File: src/rtl/tri_scan_writer.sv
// Triangle bounding-box scan writer: walks a clamped box row-major through an external
// fixed-latency inside-test and writes covered pixels to a BRAM port, or clears the frame.
module tri_scan_writer #(
    parameter int unsigned FRAME_WIDTH  = 512,
    parameter int unsigned FRAME_HEIGHT = 384,
    parameter int unsigned COORD_BITS   = 16,
    parameter int unsigned ADDR_BITS    = 18,
    parameter int unsigned COLOR_WIDTH  = 16,
    parameter int unsigned TEST_LATENCY = 4
) (
    input  logic                   clk,
    input  logic                   rst,
    input  logic                   tri_valid,
    output logic                   tri_ready,
    input  logic [COORD_BITS-1:0]  tri_xmin,
    input  logic [COORD_BITS-1:0]  tri_xmax,
    input  logic [COORD_BITS-1:0]  tri_ymin,
    input  logic [COORD_BITS-1:0]  tri_ymax,
    input  logic [COLOR_WIDTH-1:0] tri_color,
    input  logic                   clear_req,
    input  logic [COLOR_WIDTH-1:0] clear_color,
    output logic [COORD_BITS-1:0]  test_x,
    output logic [COORD_BITS-1:0]  test_y,
    output logic                   test_valid,
    input  logic                   test_inside,
    output logic                   pix_we,
    output logic [ADDR_BITS-1:0]   pix_addr,
    output logic [COLOR_WIDTH-1:0] pix_data,
    output logic                   busy,
    output logic                   done
);

    localparam int unsigned NPIX = FRAME_WIDTH * FRAME_HEIGHT;
    localparam int unsigned CW   = (NPIX > 1) ? $clog2(NPIX) : 1;
    localparam int unsigned DW   = $clog2(TEST_LATENCY + 1);
    localparam int unsigned PW   = ADDR_BITS + COORD_BITS;

    localparam logic [CW-1:0] CLR_LAST   = CW'(NPIX - 1);
    localparam logic [DW-1:0] DRAIN_LAST = DW'(TEST_LATENCY - 1);

    localparam logic signed [COORD_BITS-1:0] X_END  = COORD_BITS'(FRAME_WIDTH);
    localparam logic signed [COORD_BITS-1:0] Y_END  = COORD_BITS'(FRAME_HEIGHT);
    localparam logic signed [COORD_BITS-1:0] X_LAST = COORD_BITS'(FRAME_WIDTH - 1);
    localparam logic signed [COORD_BITS-1:0] Y_LAST = COORD_BITS'(FRAME_HEIGHT - 1);

    typedef enum logic [1:0] {
        IDLE  = 2'd0,
        SCAN  = 2'd1,
        DRAIN = 2'd2,
        CLEAR = 2'd3
    } state_t;

    state_t state, state_d;

    logic                   rdy_q;
    logic                   accept;
    logic                   enter_clear;
    logic                   box_empty;
    logic                   scan_last;
    logic                   done_d;

    logic signed [COORD_BITS-1:0] xmin_s, xmax_s, ymin_s, ymax_s;
    logic [COORD_BITS-1:0]  x_lo, x_hi, y_lo, y_hi;

    logic [COORD_BITS-1:0]  bx_lo, bx_hi, by_hi;
    logic [COORD_BITS-1:0]  cur_x, cur_y;
    logic [COLOR_WIDTH-1:0] job_color;
    logic [CW-1:0]          clr_cnt;
    logic [DW-1:0]          drn_cnt;
    logic [ADDR_BITS-1:0]   scan_addr;

    logic [TEST_LATENCY-1:0] pipe_valid;
    logic [ADDR_BITS-1:0]    pipe_addr  [TEST_LATENCY];
    logic [COLOR_WIDTH-1:0]  pipe_color [TEST_LATENCY];

    // Handshake and status; ready is held low until the first edge after reset release.
    assign tri_ready   = rdy_q && (state == IDLE) && !clear_req;
    assign accept      = tri_valid && tri_ready;
    assign enter_clear = rdy_q && (state == IDLE) && clear_req;
    assign busy        = (state != IDLE);
    assign test_valid  = (state == SCAN);
    assign test_x      = cur_x;
    assign test_y      = cur_y;

    // Emptiness is judged on the raw signed box, before clamping.
    assign xmin_s    = $signed(tri_xmin);
    assign xmax_s    = $signed(tri_xmax);
    assign ymin_s    = $signed(tri_ymin);
    assign ymax_s    = $signed(tri_ymax);
    assign box_empty = (xmin_s > xmax_s) || (ymin_s > ymax_s) ||
                       xmax_s[COORD_BITS-1] || ymax_s[COORD_BITS-1] ||
                       (xmin_s >= X_END) || (ymin_s >= Y_END);

    assign x_lo = xmin_s[COORD_BITS-1] ? '0 : tri_xmin;
    assign y_lo = ymin_s[COORD_BITS-1] ? '0 : tri_ymin;
    assign x_hi = (xmax_s > X_LAST) ? X_LAST : tri_xmax;
    assign y_hi = (ymax_s > Y_LAST) ? Y_LAST : tri_ymax;

    assign scan_last = (cur_x == bx_hi) && (cur_y == by_hi);
    assign scan_addr = ADDR_BITS'(PW'(cur_y) * PW'(FRAME_WIDTH) + PW'(cur_x));

    // Write port: clear writes come straight from the counter, scan writes from the pipe tail.
    assign pix_we   = (state == CLEAR) || (pipe_valid[TEST_LATENCY-1] && test_inside);
    assign pix_addr = (state == CLEAR) ? ADDR_BITS'(clr_cnt) : pipe_addr[TEST_LATENCY-1];
    assign pix_data = (state == CLEAR) ? job_color : pipe_color[TEST_LATENCY-1];

    always_comb begin
        state_d = state;
        done_d  = 1'b0;
        case (state)
            IDLE: begin
                if (enter_clear) begin
                    state_d = CLEAR;
                end else if (accept) begin
                    if (box_empty) done_d = 1'b1;
                    else           state_d = SCAN;
                end
            end
            SCAN: begin
                if (scan_last) state_d = DRAIN;
            end
            DRAIN: begin
                if (drn_cnt == DRAIN_LAST) begin
                    state_d = IDLE;
                    done_d  = 1'b1;
                end
            end
            CLEAR: begin
                if (clr_cnt == CLR_LAST) begin
                    state_d = IDLE;
                    done_d  = 1'b1;
                end
            end
            default: state_d = IDLE;
        endcase
    end

    always_ff @(posedge clk or negedge rst) begin
        if (!rst) begin
            state      <= IDLE;
            done       <= 1'b0;
            rdy_q      <= 1'b0;
            bx_lo      <= '0;
            bx_hi      <= '0;
            by_hi      <= '0;
            cur_x      <= '0;
            cur_y      <= '0;
            job_color  <= '0;
            clr_cnt    <= '0;
            drn_cnt    <= '0;
            pipe_valid <= '0;
            for (int i = 0; i < int'(TEST_LATENCY); i++) begin
                pipe_addr[i]  <= '0;
                pipe_color[i] <= '0;
            end
        end else begin
            state <= state_d;
            done  <= done_d;
            rdy_q <= 1'b1;

            // Job capture and row-major walk; x wraps back to the clamped left edge.
            if (accept) begin
                bx_lo     <= x_lo;
                bx_hi     <= x_hi;
                by_hi     <= y_hi;
                cur_x     <= x_lo;
                cur_y     <= y_lo;
                job_color <= tri_color;
            end else if (state == SCAN && !scan_last) begin
                if (cur_x == bx_hi) begin
                    cur_x <= bx_lo;
                    cur_y <= cur_y + COORD_BITS'(1);
                end else begin
                    cur_x <= cur_x + COORD_BITS'(1);
                end
            end

            if (enter_clear) begin
                job_color <= clear_color;
                clr_cnt   <= '0;
            end else if (state == CLEAR) begin
                clr_cnt <= clr_cnt + CW'(1);
            end

            if (state == DRAIN) drn_cnt <= drn_cnt + DW'(1);
            else                drn_cnt <= '0;

            // Address/color ride alongside the issued pixel until its inside result returns.
            pipe_valid[0] <= test_valid;
            pipe_addr[0]  <= scan_addr;
            pipe_color[0] <= job_color;
            for (int i = 1; i < int'(TEST_LATENCY); i++) begin
                pipe_valid[i] <= pipe_valid[i-1];
                pipe_addr[i]  <= pipe_addr[i-1];
                pipe_color[i] <= pipe_color[i-1];
            end
        end
    end

endmodule

File: config.mk
export PLATFORM = asap7
export DESIGN_NAME = tri_scan_writer
export DESIGN_NICKNAME = d
export VERILOG_FILES = /design/src/rtl/tri_scan_writer.sv
export SDC_FILE = /design/constraint.sdc
export NUM_CORES = 1
export LEC_CHECK = 0
export BUFFER_PORTS_ARGS = -buffer_cell BUFx3_ASAP7_75t_R
export CAP_MARGIN = 5
export CORE_MARGIN = 1
export CORE_UTILIZATION = 60
export CORNER = BC
export CTS_BUF_LIST = BUFx2_ASAP7_75t_R
export CTS_CLUSTER_SIZE = 20
export DETAILED_ROUTE_END_ITERATION = 8
export PLACE_DENSITY = 0.83
export SETUP_SLACK_MARGIN = 50.0
export SLEW_MARGIN = 20
export SYNTH_ARGS = -nofsm -noshare
export SYNTH_HDL_FRONTEND = slang
export SYNTH_SLANG_ARGS = --single-unit
export TNS_END_PERCENT = 50
File: constraint.sdc
# times in ps, capacitances in fF
create_clock -name clk -period 380 [get_ports clk]
set_input_delay 57 -clock clk [delete_from_list [all_inputs] [get_ports clk]]
set_output_delay 57 -clock clk [all_outputs]
set_load 2 [all_outputs]
==> results list, run 1 <==
- The run finished with clean final reports.
* Number of max-capacitance violations reported: 0
- Async set-or-reset flop fraction in the synthesized netlist: 100%
* GRT Total Usage: 11.8%
- Smallest hold slack: 3.12 ps
* Mapped cell area: 179 µm²
* Clk pwr share: 44.0%
- Count of boundary I/O pins: 172
* Latest clock arrival within the worst-skew pair: 71 ps
- Summing over every cut layer, the via total after detailed routing is 12500.
* Initial core utilization: 61.0%
* Post-detailed-route wirelength per cell: 1.97 µm
- Class of the most critical setup path: reg2reg
* Total Die Area: 371 µm²
* HPWL reported at the end of detailed placement: 2.60 mm
- For this run, the number of Yosys warnings is 1.
* Total core area: 293 µm²
- The number of antenna diodes in the final layout is 0.
* Switching component of the power: 0.463 mW
- Dividing the detail-routed via count by the number of cells gives 6.92.
* Transition at the pin with the smallest max-transition slack: 197 ps
- Across the routed clock network, the largest skew measured is 8.25 ps.
- Worst setup margin: 59.8 ps
- The final layout contains routed wiring with a total length of 3.57 mm.
- Netlist cell types: 37
- In this run the remaining antenna-violating nets after routing total 0.
- RSZ-0062 raised after global routing: no
- Tcrit/Tclk final: 84.3%
* Initial DRT Pass Iterations: 4
* Min Clock Period, post-route: 320 ps
- Max Transition Viols Final: 0
* Max-slew headroom: 38.3%
- STA classifies the critical path startpoint as a flop.
- Setup TNS Final: 0 ps
- During placement, the flow inserted port buffers numbering 171.
- In the synthesized netlist the dominant register cell turns out to be DFFASRHQNx1_ASAP7_75t_R.
- Clock tree from TritonCTS: done
* Sequential power share: 45.2%
* Clock tree buffer depth: 3
- Inserted Clock Buffers: 44
* Std cell rows: 63
- Net switching is 32.9% of the power.
- STA puts the critical path data required time at 433 ps.
- Worst hold path type: in2async
- In this run, the number of DRC markers left after iteration 0 of detailed routing was 470.
- Clock-pin slew was measured on the worst setup and hold paths at 22 ps.
- Relative to the synthesized area, the layout overhead comes to 21.0%.
* Max frequency: 3120 MHz
* Part of the Yosys area used for sequential elements: 55.1%
- Hold Fails Final Rpt: 0
- Pwr Density: 6500 nW/µm²
- Worst Setup End Kind: flop
* Clk root buf: BUFx2_ASAP7_75t_R
- Along the worst path, the maximum fanout reaches 6.
* Average cell area after synthesis: 0.155 µm²
- CTS sink cnt: 260
- Final setup violation count: 0
- Arrival time at the worst endpoint: 373 ps
* M2 Resource Use GR: 27.3%
* Syn Inst Count: 1153
- Maximum number of pins on one net before global-route repair: 65
* Total overflow reported by the global router: 0
- In the routed design, unresolved DRC markers number 0.
- The library cell used most frequently in the layout, excluding fill and tap cells, is TIEHIx1_ASAP7_75t_R.
* Int Power: 0.943 mW
- Vert. Die Dim: 19.3 µm
- VDD sags by at most 3.31 mV.
- Most heavily used metal layer in global routing: M2
- Global-route wire length before repair: 5.68 mm
* Worst slack after detailed placement: 64.3 ps
* Die boundary width: 19.3 µm
- Comb power frac: 10.7%
- Leakage power summed over all cells: 111 nW
- The via count of the first global-routing pass is 11400.
- In this run the number of H-tree levels came out at 2.
* Routability Congestion: 0.587
- At the end of the flow, the number of nets in the layout was 1754.
- The top cell types in the final layout, fill and taps aside, are TIEHIx1_ASAP7_75t_R (261), DFFASRHQNx1_ASAP7_75t_R (260), INVx1_ASAP7_75t_R (237).
- Cells with a size suffix above 1 make up 30.9% of the layout.
- In the global route stage, M4 resource usage came out at 3.38%.
- GR M3 Demand/Resource: 24.0%
* Number of synthesized register bits: 260
[synth_stat cells (2+ instances only)]
cell type | n | area share, %
AND2x2_ASAP7_75t_R | 36 | 1.8
AND3x1_ASAP7_75t_R | 56 | 2.7
AND4x1_ASAP7_75t_R | 9 | 0.51
AND5x1_ASAP7_75t_R | 3 | 0.20
AO21x1_ASAP7_75t_R | 55 | 2.7
AO221x1_ASAP7_75t_R | 28 | 2.3
AO22x1_ASAP7_75t_R | 12 | 0.88
AO32x1_ASAP7_75t_R | 31 | 2.0
AOI21x1_ASAP7_75t_R | 34 | 2.2
BUFx2_ASAP7_75t_R | 62 | 2.5
DFFASRHQNx1_ASAP7_75t_R | 260 | 55
FAx1_ASAP7_75t_R | 6 | 0.69
INVx1_ASAP7_75t_R | 237 | 5.8
MAJx2_ASAP7_75t_R | 6 | 0.44
NAND2x1_ASAP7_75t_R | 67 | 3.3
NOR2x1_ASAP7_75t_R | 17 | 0.83
OA211x2_ASAP7_75t_R | 11 | 0.72
OA21x2_ASAP7_75t_R | 48 | 2.7
OAI21x1_ASAP7_75t_R | 29 | 1.9
OAI22x1_ASAP7_75t_R | 4 | 0.33
OR2x2_ASAP7_75t_R | 15 | 0.73
OR3x1_ASAP7_75t_R | 30 | 1.5
OR4x1_ASAP7_75t_R | 19 | 1.1
OR5x1_ASAP7_75t_R | 2 | 0.13
XNOR2x2_ASAP7_75t_R | 50 | 4.5
XOR2x2_ASAP7_75t_R | 15 | 1.3
[metrics by stage]
step	total power, mW	utilization, %	instances	area (µm²)
finish	1.41	73.8	1808	216
CTS	1.40	73.6	1800	216
detailed placement	0.794	70.1	1659	205
global route	1.45	73.8	1808	216
global placement	0.793	70.1	1659	205
floorplan	0.726	-	1413	190
[registers in the layout, summed over array words and instances, names as in the netlist]
register	count
bx_hi	16
job_color	16
clr_cnt	18
drn_cnt	3
by_hi	16
done	1
test_y	16
pipe_addr	72
pipe_valid	4
test_x	16
state	2
bx_lo	15
pipe_color	64
rdy_q	1
[final cells by class]
class                      count  area [µm²]
tap                          126        3.67
clock buffer                  68        4.96
tie                          261        11.4
fill                        1457        76.6
timing repair buffer         250        21.2
inverter                     237        10.4
multi-input combinational    593        65.4
clock inverter                13       0.802
sequential                   260        98.6
[metal layers]
| layer | vias up | wire [µm] |
|---|---|---|
| M7 | - | 3 |
| M6 | 2 | 0 |
| M5 | 2 | 180 |
| M4 | 207 | 504 |
| M3 | 1048 | 1780 |
| M2 | 6765 | 1100 |
| M1 | 4488 | - |
[what timing repair did]
| action | CTS | global route |
|---|---|---|
| resized for setup | 2 | 1 |
| cloned | 0 | 0 |
| setup endpoints to repair | 20 | 1 |
| hold endpoints to repair | 44 | 6 |
| hold buffers | 57 | 6 |
| setup buffers | 3 | 2 |
[final timing paths]
path | startpoint | endpoint | slack (ps) | cells past startpoint
min | rst | by_hi[10]$_DFFE_PN0P_ | 3 | 2
max in group asynchronous | rst | pipe_color[28]$_DFF_PN0_ | 260 | 3
min in group clk | tri_xmin[11] | bx_lo[11]$_DFFE_PN0P_ | 6 | 3
max | test_x[1]$_DFFE_PN0P_ | test_x[15]$_DFFE_PN0P_ | 60 | 8
max reg2reg | test_x[1]$_DFFE_PN0P_ | test_x[15]$_DFFE_PN0P_ | 60 | 8
min reg2reg | pipe_addr[61]$_DFF_PN0_ | pipe_addr[43]$_DFF_PN0_ | 26 | 1
[critical path, cell delays in order, from the launching register on]
cell and delay [ps]:
DFFASRHQNx1_ASAP7_75t_R 62, OR5x1_ASAP7_75t_R 49, OR4x1_ASAP7_75t_R 42, OR4x1_ASAP7_75t_R 37
OR2x2_ASAP7_75t_R 24, OR3x2_ASAP7_75t_R 30, OR2x2_ASAP7_75t_R 21, OR4x1_ASAP7_75t_R 30
OAI21x1_ASAP7_75t_R 7
[cell families (layout without fill, tap and decap cells)]
group / after synthesis / in the layout / share of synthesized area, %
buffers and inverters: 299 / 568 / 8.33
DFF: 260 / 260 / 55.1
AOI/OAI and AO/OA: 259 / 259 / 16.5
and+or+nand+nor: 256 / 256 / 13.0
xor gates and xnor gates: 66 / 66 / 5.93
adders and majority gates: 12 / 12 / 1.13
other: 1 / 261 / 0.0245
[power by group through the flow]
stage	clock (mW)	combinational, mW	sequential, mW
final	0.619	0.151	0.636
after global routing	0.656	0.159	0.635
after CTS	0.620	0.148	0.636
after detailed placement	0	0.138	0.656
after global placement	0	0.137	0.656
after floorplan	0	0.0696	0.656
No activity file was read; power rests on OpenSTA's default activity.
==> run 2, diff against run 1 <==
--- a/config.mk
+++ b/config.mk
@@ -8,12 +8,12 @@
 export BUFFER_PORTS_ARGS = -buffer_cell BUFx3_ASAP7_75t_R
 export CAP_MARGIN = 5
 export CORE_MARGIN = 1
-export CORE_UTILIZATION = 60
+export CORE_UTILIZATION = 54
 export CORNER = BC
 export CTS_BUF_LIST = BUFx2_ASAP7_75t_R
 export CTS_CLUSTER_SIZE = 20
 export DETAILED_ROUTE_END_ITERATION = 8
-export PLACE_DENSITY = 0.83
+export PLACE_DENSITY = 0.79
 export SETUP_SLACK_MARGIN = 50.0
 export SLEW_MARGIN = 20
 export SYNTH_ARGS = -nofsm -noshare
==> constraint.sdc (replaced) <==
# times in ps, capacitances in fF
create_clock -name clk -period 260 [get_ports clk]
set_input_delay 39 -clock clk [delete_from_list [all_inputs] [get_ports clk]]
set_output_delay 39 -clock clk [all_outputs]
set_load 2 [all_outputs]
==> run 2 against run 1 <==
Against the previous run: clock-buffer cell count fell by 5; critical path type unchanged; the flow now finishes with violations (setup timing); hold slack improved by 1.7 ps; register-to-register slack worse by 84 ps; cell area rose by 14%; power grew 48%; global-route usage is 0.50 points higher; largest power group unchanged.
==> results list, run 2 (same netlist as run 1, synthesis figures left out) <==
- Min Clock Period, post-route: 284 ps (was 320 ps)
* Outcome: finished with violations (was completed)
- Number of max-capacitance violations reported: 0 (unchanged)
* Pwr Density: 8420 nW/µm² (was 6500 nW/µm²)
* Fraction of final layout cells sized beyond drive strength 1: 43.9% (was 30.9%)
* Nets: 2019 (was 1754)
* Most flop-heavy register: pipe_addr (unchanged)
- Maximum number of pins on one net before global-route repair: 49 (was 65)
- Worst-case hold path end point: bx_lo[5]$_DFFE_PN0P_
- The checks that failed: setup timing.
- The TritonCTS buffer count came to 43 (was 44).
- Launch point of the worst reg-to-reg path: test_y[0]$_DFFE_PN0P_ (was test_x[1]$_DFFE_PN0P_)
* Leading cell type in the layout, fill and taps excluded: TIEHIx1_ASAP7_75t_R (unchanged)
* Hold path startpoint: tri_xmin[5]
- Routability Congestion: 0.587 (about the same)
- Hold Fails Final Rpt: 0 (unchanged)
- Highest-count cells in the layout ignoring fill and taps: TIEHIx1_ASAP7_75t_R (261), DFFASRHQNx1_ASAP7_75t_R (260), BUFx2_ASAP7_75t_R (260) (was TIEHIx1_ASAP7_75t_R (261), DFFASRHQNx1_ASAP7_75t_R (260), INVx1_ASAP7_75t_R (237)).
- Post-CTS clock slew at the launch and capture registers of the worst setup and hold paths: 21 ps (was 22 ps)
- The initial standard-cell utilization of the core is 54.5% (was 61.0%).
- Kind of cell adding the most delay to the critical path: adder cells (was simple AND/OR/NAND/NOR gates)
* Total Die Area: 408 µm² (was 371 µm²)
- The TritonCTS clock tree is done (unchanged).
* Via count: 13900 (was 12500)
- Largest driver fanout on the critical path: 2 (was 6)
* HPWL reported at the end of detailed placement: 2.70 mm (was 2.60 mm)
- The maximum clock skew at final layout came to 8.58 ps (was 8.25 ps).
* CTS sink cnt: 260 (unchanged)
- The area added between synthesis and finish is 38.0% (was 21.0%).
* Number of antenna repair diodes: 0 (unchanged)
- Max frequency: 3520 MHz (was 3120 MHz)
- RR Endpoint: pipe_addr[71]$_DFF_PN0_ (was test_x[15]$_DFFE_PN0P_)
- The total iterations of the first detailed-routing run came to 6 (was 4).
- Number of nets with antenna violations after routing: 0 (unchanged)
- The clock latency on the worst-skew pair came to 72 ps (was 71 ps).
- The worst stage delay on the critical path came to 47 ps (was 62 ps).
- Port Buf Inserts: 171 (unchanged)
- The post-layout utilization of the core came to 75.2% (was 73.8%).
- The library cell appearing most often on the critical path is FAx1_ASAP7_75t_R (was OR4x1_ASAP7_75t_R).
- Leakage power summed over all cells: 152 nW (was 111 nW)
- Vias per Instance: 6.72 (was 6.92)
- Top flop regs: pipe_addr x72, pipe_color x64, clr_cnt x18 (unchanged)
* Clock tree buffer depth: 3 (unchanged)
* Number of global-route vias before repair: 12900 (was 11400)
- Cell count of the worst hold path: 5
- The path type of the worst min-delay path was in2reg (was in2async).
- Tcrit/Tclk final: 109% (was 84.3%)
- Vert. Die Dim: 20.2 µm (was 19.3 µm)
* GRT Total Usage: 12.3% (was 11.8%)
* Worst slack after detailed placement: -18.7 ps (was 64.3 ps)
- Post-detailed-route wirelength per cell: 2.06 µm (was 1.97 µm)
* Number of remaining DRC errors: 0 (unchanged)
* Total overflow reported by the global router: 0 (unchanged)
* DRC marker count from the first detailed-route iteration: 477 (was 470)
- Count of boundary I/O pins: 172 (unchanged)
- Cells along the critical path: NOR2x1 -> FAx1 -> INVx1 -> FAx1 -> INVx1 -> FAx1 -> INVx1 -> FAx1 -> INVx1 -> FAx1 -> INVx1 -> FAx1 -> NOR2x1 -> XNOR2x2 (was OR5x1 -> OR4x1 -> OR4x1 -> OR2x2 -> OR3x2 -> OR2x2 -> OR4x1 -> OAI21x1).
- The maximum vdd ir drop was 2.77 mV (was 3.31 mV).
* Clk root buf: BUFx2_ASAP7_75t_R (unchanged)
- The number of placement rows came to 67 (was 63).
- Global-route wire length before repair: 6.50 mm (was 5.68 mm)
- The relative slew slack came to 46.6% (was 38.3%).
* Arrival time at the worst endpoint: 338 ps (was 373 ps)
- The worst reg-to-reg setup slack came to -24 ps (was 60 ps).
- Count of cells along the worst register-to-register path: 14 (was 8)
* Total core area: 328 µm² (was 293 µm²)
- Slowest cell on the critical path: DFFASRHQNx1_ASAP7_75t_R (unchanged)
- Kind of start point of the critical path: flop (unchanged)
- Final setup violation count: 25 (was 0)
- Depth of the CTS H-tree: 2 (unchanged)
* RSZ-0062 raised after global routing: yes (was no)
* Class of the most critical setup path: reg2reg (unchanged)
- Critical Path RT: 314 ps (was 433 ps)
- The x dimension of the die is 20.2 µm (was 19.3 µm).
- Wire length after detailed routing: 4.27 mm (was 3.57 mm)
- Max Transition Viols Final: 0 (unchanged)
* Max FFs per register: 72 (unchanged)
- Buffers plus inverters on the worst setup path: 5 (was 0)
* Worst Setup End Kind: flop (unchanged)
- The pin slew with the least headroom to its limit was 171 ps (was 197 ps).
* Worst setup margin: -24.0 ps (was 59.8 ps)
-- run 2: area by class of cell --
class                   count  area (µm²)
well taps                 134        3.91
inverters                 237        11.1
fillers                  1455        81.5
repair buffers            513        47.3
multi-input cells         596        69.2
clock buffers              63        4.59
tie cells                 261        11.4
clock inverters            11       0.700
flip-flops and latches    260        98.6
-- run 2: how the worst max path moves through the flow --
stage	start	to	slack, ps	depth (start not counted)
CTS	test_y[0]$_DFFE_PN0P_	pipe_addr[71]$_DFF_PN0_	-25	14
global route	test_y[0]$_DFFE_PN0P_	pipe_addr[71]$_DFF_PN0_	-36	14
global placement	test_y[0]$_DFFE_PN0P_	pipe_addr[71]$_DFF_PN0_	-15	14
detailed placement	test_y[0]$_DFFE_PN0P_	pipe_addr[71]$_DFF_PN0_	-19	14
floorplan	test_x[0]$_DFFE_PN0P_	test_x[15]$_DFFE_PN0P_	-25	8
finish	test_y[0]$_DFFE_PN0P_	pipe_addr[71]$_DFF_PN0_	-24	14
-- run 2: worst min-delay path: stages --
cell and delay [ps]:
BUFx2_ASAP7_75t_R 11, BUFx3_ASAP7_75t_R 14, INVx1_ASAP7_75t_R 7, OR3x1_ASAP7_75t_R 13
OAI21x1_ASAP7_75t_R 6
-- run 2: metrics by stage --
step	instances	setup TNS (ps)	instance area [µm²]	power, mW	hold slack, ps
CTS	2025	-69.1	240	2.06	0.0542
floorplan	1413	-118	191	1.06	22.1
global placement	1732	-90.2	212	1.16	30.9
global route	2075	-490	247	2.15	0.119
detailed placement	1732	-127	212	1.17	31.1
finish	2075	-100	247	2.08	4.86
-- run 2: repair_timing --
action	CTS	global route
endpoints found under the hold margin	135	28
resized for setup	122	85
hold buffers	169	28
setup buffers	36	21
gates cloned	14	1
endpoints found under the setup margin	155	171
pin swaps	62	82
-- run 2: metal layers --
| metal | wire length (µm) | track usage, % | part of all wire, % |
|---|---|---|---|
| M2 | 1250 | 27.3 | 29 |
| M3 | 2240 | 26.6 | 53 |
| M4 | 619 | 3.45 | 15 |
| M5 | 153 | 2.96 | 3.6 |
| M6 | 0 | 0 | 0 |
| M7 | 0 | 0 | 0 |
-- run 2: where the power goes --
part           internal [mW]  leakage, nW  switching, mW
clock network          0.331         3.16          0.539
registers              0.929         27.9       0.000170
logic                  0.133          121          0.145
total                   1.39          152          0.684
==> run 3, diff against run 2 <==
==> constraint.sdc (replaced) <==
# times in ps, capacitances in fF
create_clock -name clk -period 260 [get_ports clk]
set_input_delay 39 -clock clk [delete_from_list [all_inputs] [get_ports clk]]
set_output_delay 39 -clock clk [all_outputs]
set_load 5 [all_outputs]
==> run 3 against run 2 <==
Against the previous run: the flow still finishes with violations (setup timing); sequential power is essentially flat; critical path type unchanged; register-to-register slack lost 2 ps; critical path depth is the same; clock-buffer cell count is the same; utilization shrank 0.55 points; setup slack lost 2.4 ps; wire length grew 1.1%; hold slack lost 1.3 ps; fmax shrank 0.85%; power grew 0.20%; global-route usage shrank 0.16 points; clock power grew 0.5%.
==> results list, run 3 (same netlist as run 1, synthesis figures left out) <==
- Fraction of final layout cells sized beyond drive strength 1: 42.9% (was 43.9%)
* Vert. Die Dim: 20.2 µm (unchanged)
* Final setup violation count: 29 (was 25)
* Register-to-register setup slack: -26 ps (was -24 ps)
* Clk_skew: 7.98 ps (was 8.58 ps)
- The detailed-route wire length per cell is 2.10 µm (was 2.06 µm).
* Max VDD drop: 2.99 mV (was 2.77 mV)
* Worst setup margin: -26.5 ps (was -24.0 ps)
* Max FFs per register: 72 (unchanged)
* Post-CTS clock slew at the launch and capture registers of the worst setup and hold paths: 19 ps (was 21 ps)
- Worst Setup End Kind: flop (unchanged)
- The depth of the most critical reg-to-reg path was 14 (unchanged).
* Hold path startpoint: tri_ymax[10] (was tri_xmin[5])
- Clk root buf: BUFx2_ASAP7_75t_R (unchanged)
- The combinational fraction of design power came to 13.4% (about the same).
- The hold path endpoint is by_hi[10]$_DFFE_PN0P_ (was bx_lo[5]$_DFFE_PN0P_).
- The switching share of power came to 33.2% (was 32.9%).
- The pin slew with the least headroom to its limit is 168 ps (was 171 ps).
- Critical Path RT: 313 ps (was 314 ps)
* GRT Total Usage: 12.2% (was 12.3%)
- The aggregate global routing overflow came to 0 (unchanged).
- The largest driver fanout on the critical path was 2 (unchanged).
- HPWL reported at the end of detailed placement: 2.68 mm (was 2.70 mm)
- Global-route wire length before repair: 6.43 mm (was 6.50 mm)
* Int Power: 1.39 mW (about the same)
* Number of antenna repair diodes: 0 (unchanged)
- The total count of max-transition violations in the final report came to 0 (unchanged).
- Tcrit/Tclk final: 110% (was 109%)
- The relative contribution of sequential cells to total power was 44.7% (was 44.8%).
- Footprint of the multi-input gates: 68.4 µm² (was 69.2 µm²)
- The time the worst path needs with I/O delays and setup came to 286 ps (was 284 ps).
- The worst hold slack across all endpoints came to 3.59 ps (was 4.86 ps).
- Total core area: 328 µm² (unchanged)
- The type of element launching the critical path is a flop (unchanged).
- Launch point of the worst reg-to-reg path: test_y[0]$_DFFE_PN0P_ (unchanged)
- Initial DRT Pass Iterations: 4 (was 6)
* Worst hold path type: in2reg (unchanged)
- Leading cell type in the layout, fill and taps excluded: TIEHIx1_ASAP7_75t_R (unchanged)
- Switching component of the power: 0.690 mW (was 0.684 mW)
* Std cell rows: 67 (unchanged)
- Number of max-capacitance violations reported: 0 (unchanged)
- Overall power of the completed layout: 2.08 mW (about the same)
- Highest-count cells in the layout ignoring fill and taps: TIEHIx1_ASAP7_75t_R (261), DFFASRHQNx1_ASAP7_75t_R (260), BUFx2_ASAP7_75t_R (255) (was TIEHIx1_ASAP7_75t_R (261), DFFASRHQNx1_ASAP7_75t_R (260), BUFx2_ASAP7_75t_R (260)).
- The pin count of the biggest net entering global routing was 73 (was 49).
- The clock latency on the worst-skew pair came to 72 ps (about the same).
- RSZ-0062 raised after global routing: yes (unchanged)
- The post-layout utilization of the core came to 74.6% (was 75.2%).
* Failing checks: setup timing (unchanged)
* Max-slew headroom: 47.4% (was 46.6%)
* Initial core utilization: 54.5% (unchanged)
- The library cell appearing most often on the critical path is FAx1_ASAP7_75t_R (unchanged).
- The sequential cell area is 98.6 µm² (unchanged).
- The power per cell area is 8490 nW/µm² (was 8420 nW/µm²).
- The weighted congestion at the end of routability-driven global placement came to 0.567 (was 0.587).
* DRC marker count from the first detailed-route iteration: 442 (was 477)
- The static leakage power came to 149 nW (was 152 nW).
* Max frequency: 3490 MHz (was 3520 MHz)
- Number of remaining DRC errors: 0 (unchanged)
* Port Buf Inserts: 171 (unchanged)
* Number of global-route vias before repair: 12800 (was 12900)
- The TritonCTS clock tree is done (unchanged).
* CTS sink cnt: 260 (unchanged)
* Total Die Area: 408 µm² (unchanged)
* Area added between synthesis and finish: 37.0% (was 38.0%)
- The slowest cell on the critical path was DFFASRHQNx1_ASAP7_75t_R (unchanged).
- Inserted Clock Buffers: 44 (was 43)
- Kind of cell adding the most delay to the critical path: adder cells (unchanged)
- Class of the most critical setup path: reg2reg (unchanged)
- The worst-case clock buffer depth was 3 (unchanged).
- Count of filler cells inserted in the layout: 1407 (was 1455)
- The number of H-tree branching levels was 2 (unchanged).
* Via count: 14100 (was 13900)
- The hold-critical path depth is 4 (was 5).
- Clk pwr share: 41.9% (about the same)
- RR Endpoint: pipe_addr[71]$_DFF_PN0_ (unchanged)
- Cells along the critical path: NOR2x1 -> FAx1 -> INVx1 -> FAx1 -> INVx1 -> FAx1 -> INVx1 -> FAx1 -> INVx1 -> FAx1 -> INVx1 -> FAx1 -> NOR2x1 -> XNOR2x2 (unchanged)
* Placed Area: 211 µm² (was 212 µm²)
- The x dimension of the die was 20.2 µm (unchanged).
* Hold Fails Final Rpt: 0 (unchanged)
- The register bank with the most flops is pipe_addr (unchanged).
- Buffers plus inverters on the worst setup path: 5 (unchanged)
- The post-detailed-routing wire length is 4.31 mm (was 4.27 mm).
* Nets: 2004 (was 2019)
* Number of nets with antenna violations after routing: 0 (unchanged)
- Cell area after layout: 245 µm² (was 247 µm²)
- Outcome: finished with violations (unchanged)
- Critical Path Max Stage Delay: 46 ps (was 47 ps)
* Count of boundary I/O pins: 172 (unchanged)
* Vias per Instance: 6.87 (was 6.72)
- The critical path data arrival time was 340 ps (was 338 ps).
- Top flop regs: pipe_addr x72, pipe_color x64, clr_cnt x18 (unchanged).
run 3: changes by cell type in the layout (fill, tap and decap cells not counted), sizes merged:
cell,before,now
BUF,576,557
AND2,37,36
INV,248,247
NOR2,17,20
NAND2,67,68
run 3: how the worst max path moves through the flow:
| stage | startpoint | endpoint | slack (ps) | cells after the start |
|---|---|---|---|---|
| after detailed placement | test_y[0]$_DFFE_PN0P_ | pipe_addr[71]$_DFF_PN0_ | -18 | 14 |
| after global placement | test_y[0]$_DFFE_PN0P_ | pipe_addr[71]$_DFF_PN0_ | -13 | 14 |
| after CTS | test_y[0]$_DFFE_PN0P_ | pipe_addr[71]$_DFF_PN0_ | -22 | 14 |
| after floorplan | test_x[10]$_DFFE_PN0P_ | pipe_addr[71]$_DFF_PN0_ | -31 | 14 |
| final | test_y[0]$_DFFE_PN0P_ | pipe_addr[71]$_DFF_PN0_ | -26 | 14 |
| after global routing | test_y[0]$_DFFE_PN0P_ | pipe_addr[71]$_DFF_PN0_ | -34 | 14 |
run 3: what timing repair did:
item                                   4_1_cts  5_1_grt
cloned                                      12        2
pin swaps                                   43       78
gates resized for setup                    162       71
endpoints found under the hold margin      157       17
setup buffers                               24       32
setup endpoints to repair                  155      171
hold buffers                               172       20
run 3: per-layer routing:
metal	up-vias	global-route usage, %	routed length [µm]
M1	4987	-	-
M2	7640	27.3	1270
M3	1319	26.3	2270
M4	189	2.80	606
M5	2	2.99	161
M6	0	0	0
M7	-	0	0
run 3: worst reg2reg max path, stage delays in order (launching register included):
cell and delay [ps]:
DFFASRHQNx1_ASAP7_75t_R 46, NOR2x1_ASAP7_75t_R 16, FAx1_ASAP7_75t_R 18, INVx1_ASAP7_75t_R 12
FAx1_ASAP7_75t_R 17, INVx1_ASAP7_75t_R 12, FAx1_ASAP7_75t_R 17, INVx1_ASAP7_75t_R 13
FAx1_ASAP7_75t_R 17, INVx1_ASAP7_75t_R 12, FAx1_ASAP7_75t_R 17, INVx1_ASAP7_75t_R 13
FAx1_ASAP7_75t_R 26, NOR2x1_ASAP7_75t_R 13, XNOR2x2_ASAP7_75t_R 22
run 3: layout make-up:
type	count	share of cell area (%)
multi-input cells	599	27.9
tie cells	261	4.66
repair buffers	494	19.0
well taps	134	1.60
clock inverters	10	0.256
clock buffers	63	1.87
flip-flops and latches	260	40.2
inverters	237	4.49
run 3: metrics by stage:
stage	worst slack [ps]	std cells	TNS (ps)
3_5_place_dp	-17.8	1723	-55.7
5_1_grt	-33.7	2058	-416
4_1_cts	-22.4	2004	-68.4
3_3_place_gp	-12.9	1723	-25.0
6_report	-26.5	2058	-205
2_1_floorplan	-31.4	1413	-150
run 3: power by group through the flow:
stage / Clock [mW] / Sequential (mW) / Combinational (mW)
after global routing: 0.924 / 0.929 / 0.290
after CTS: 0.866 / 0.930 / 0.263
final: 0.873 / 0.930 / 0.278
after global placement: 0 / 0.959 / 0.204
after floorplan: 0 / 0.959 / 0.102
after detailed placement: 0 / 0.959 / 0.205
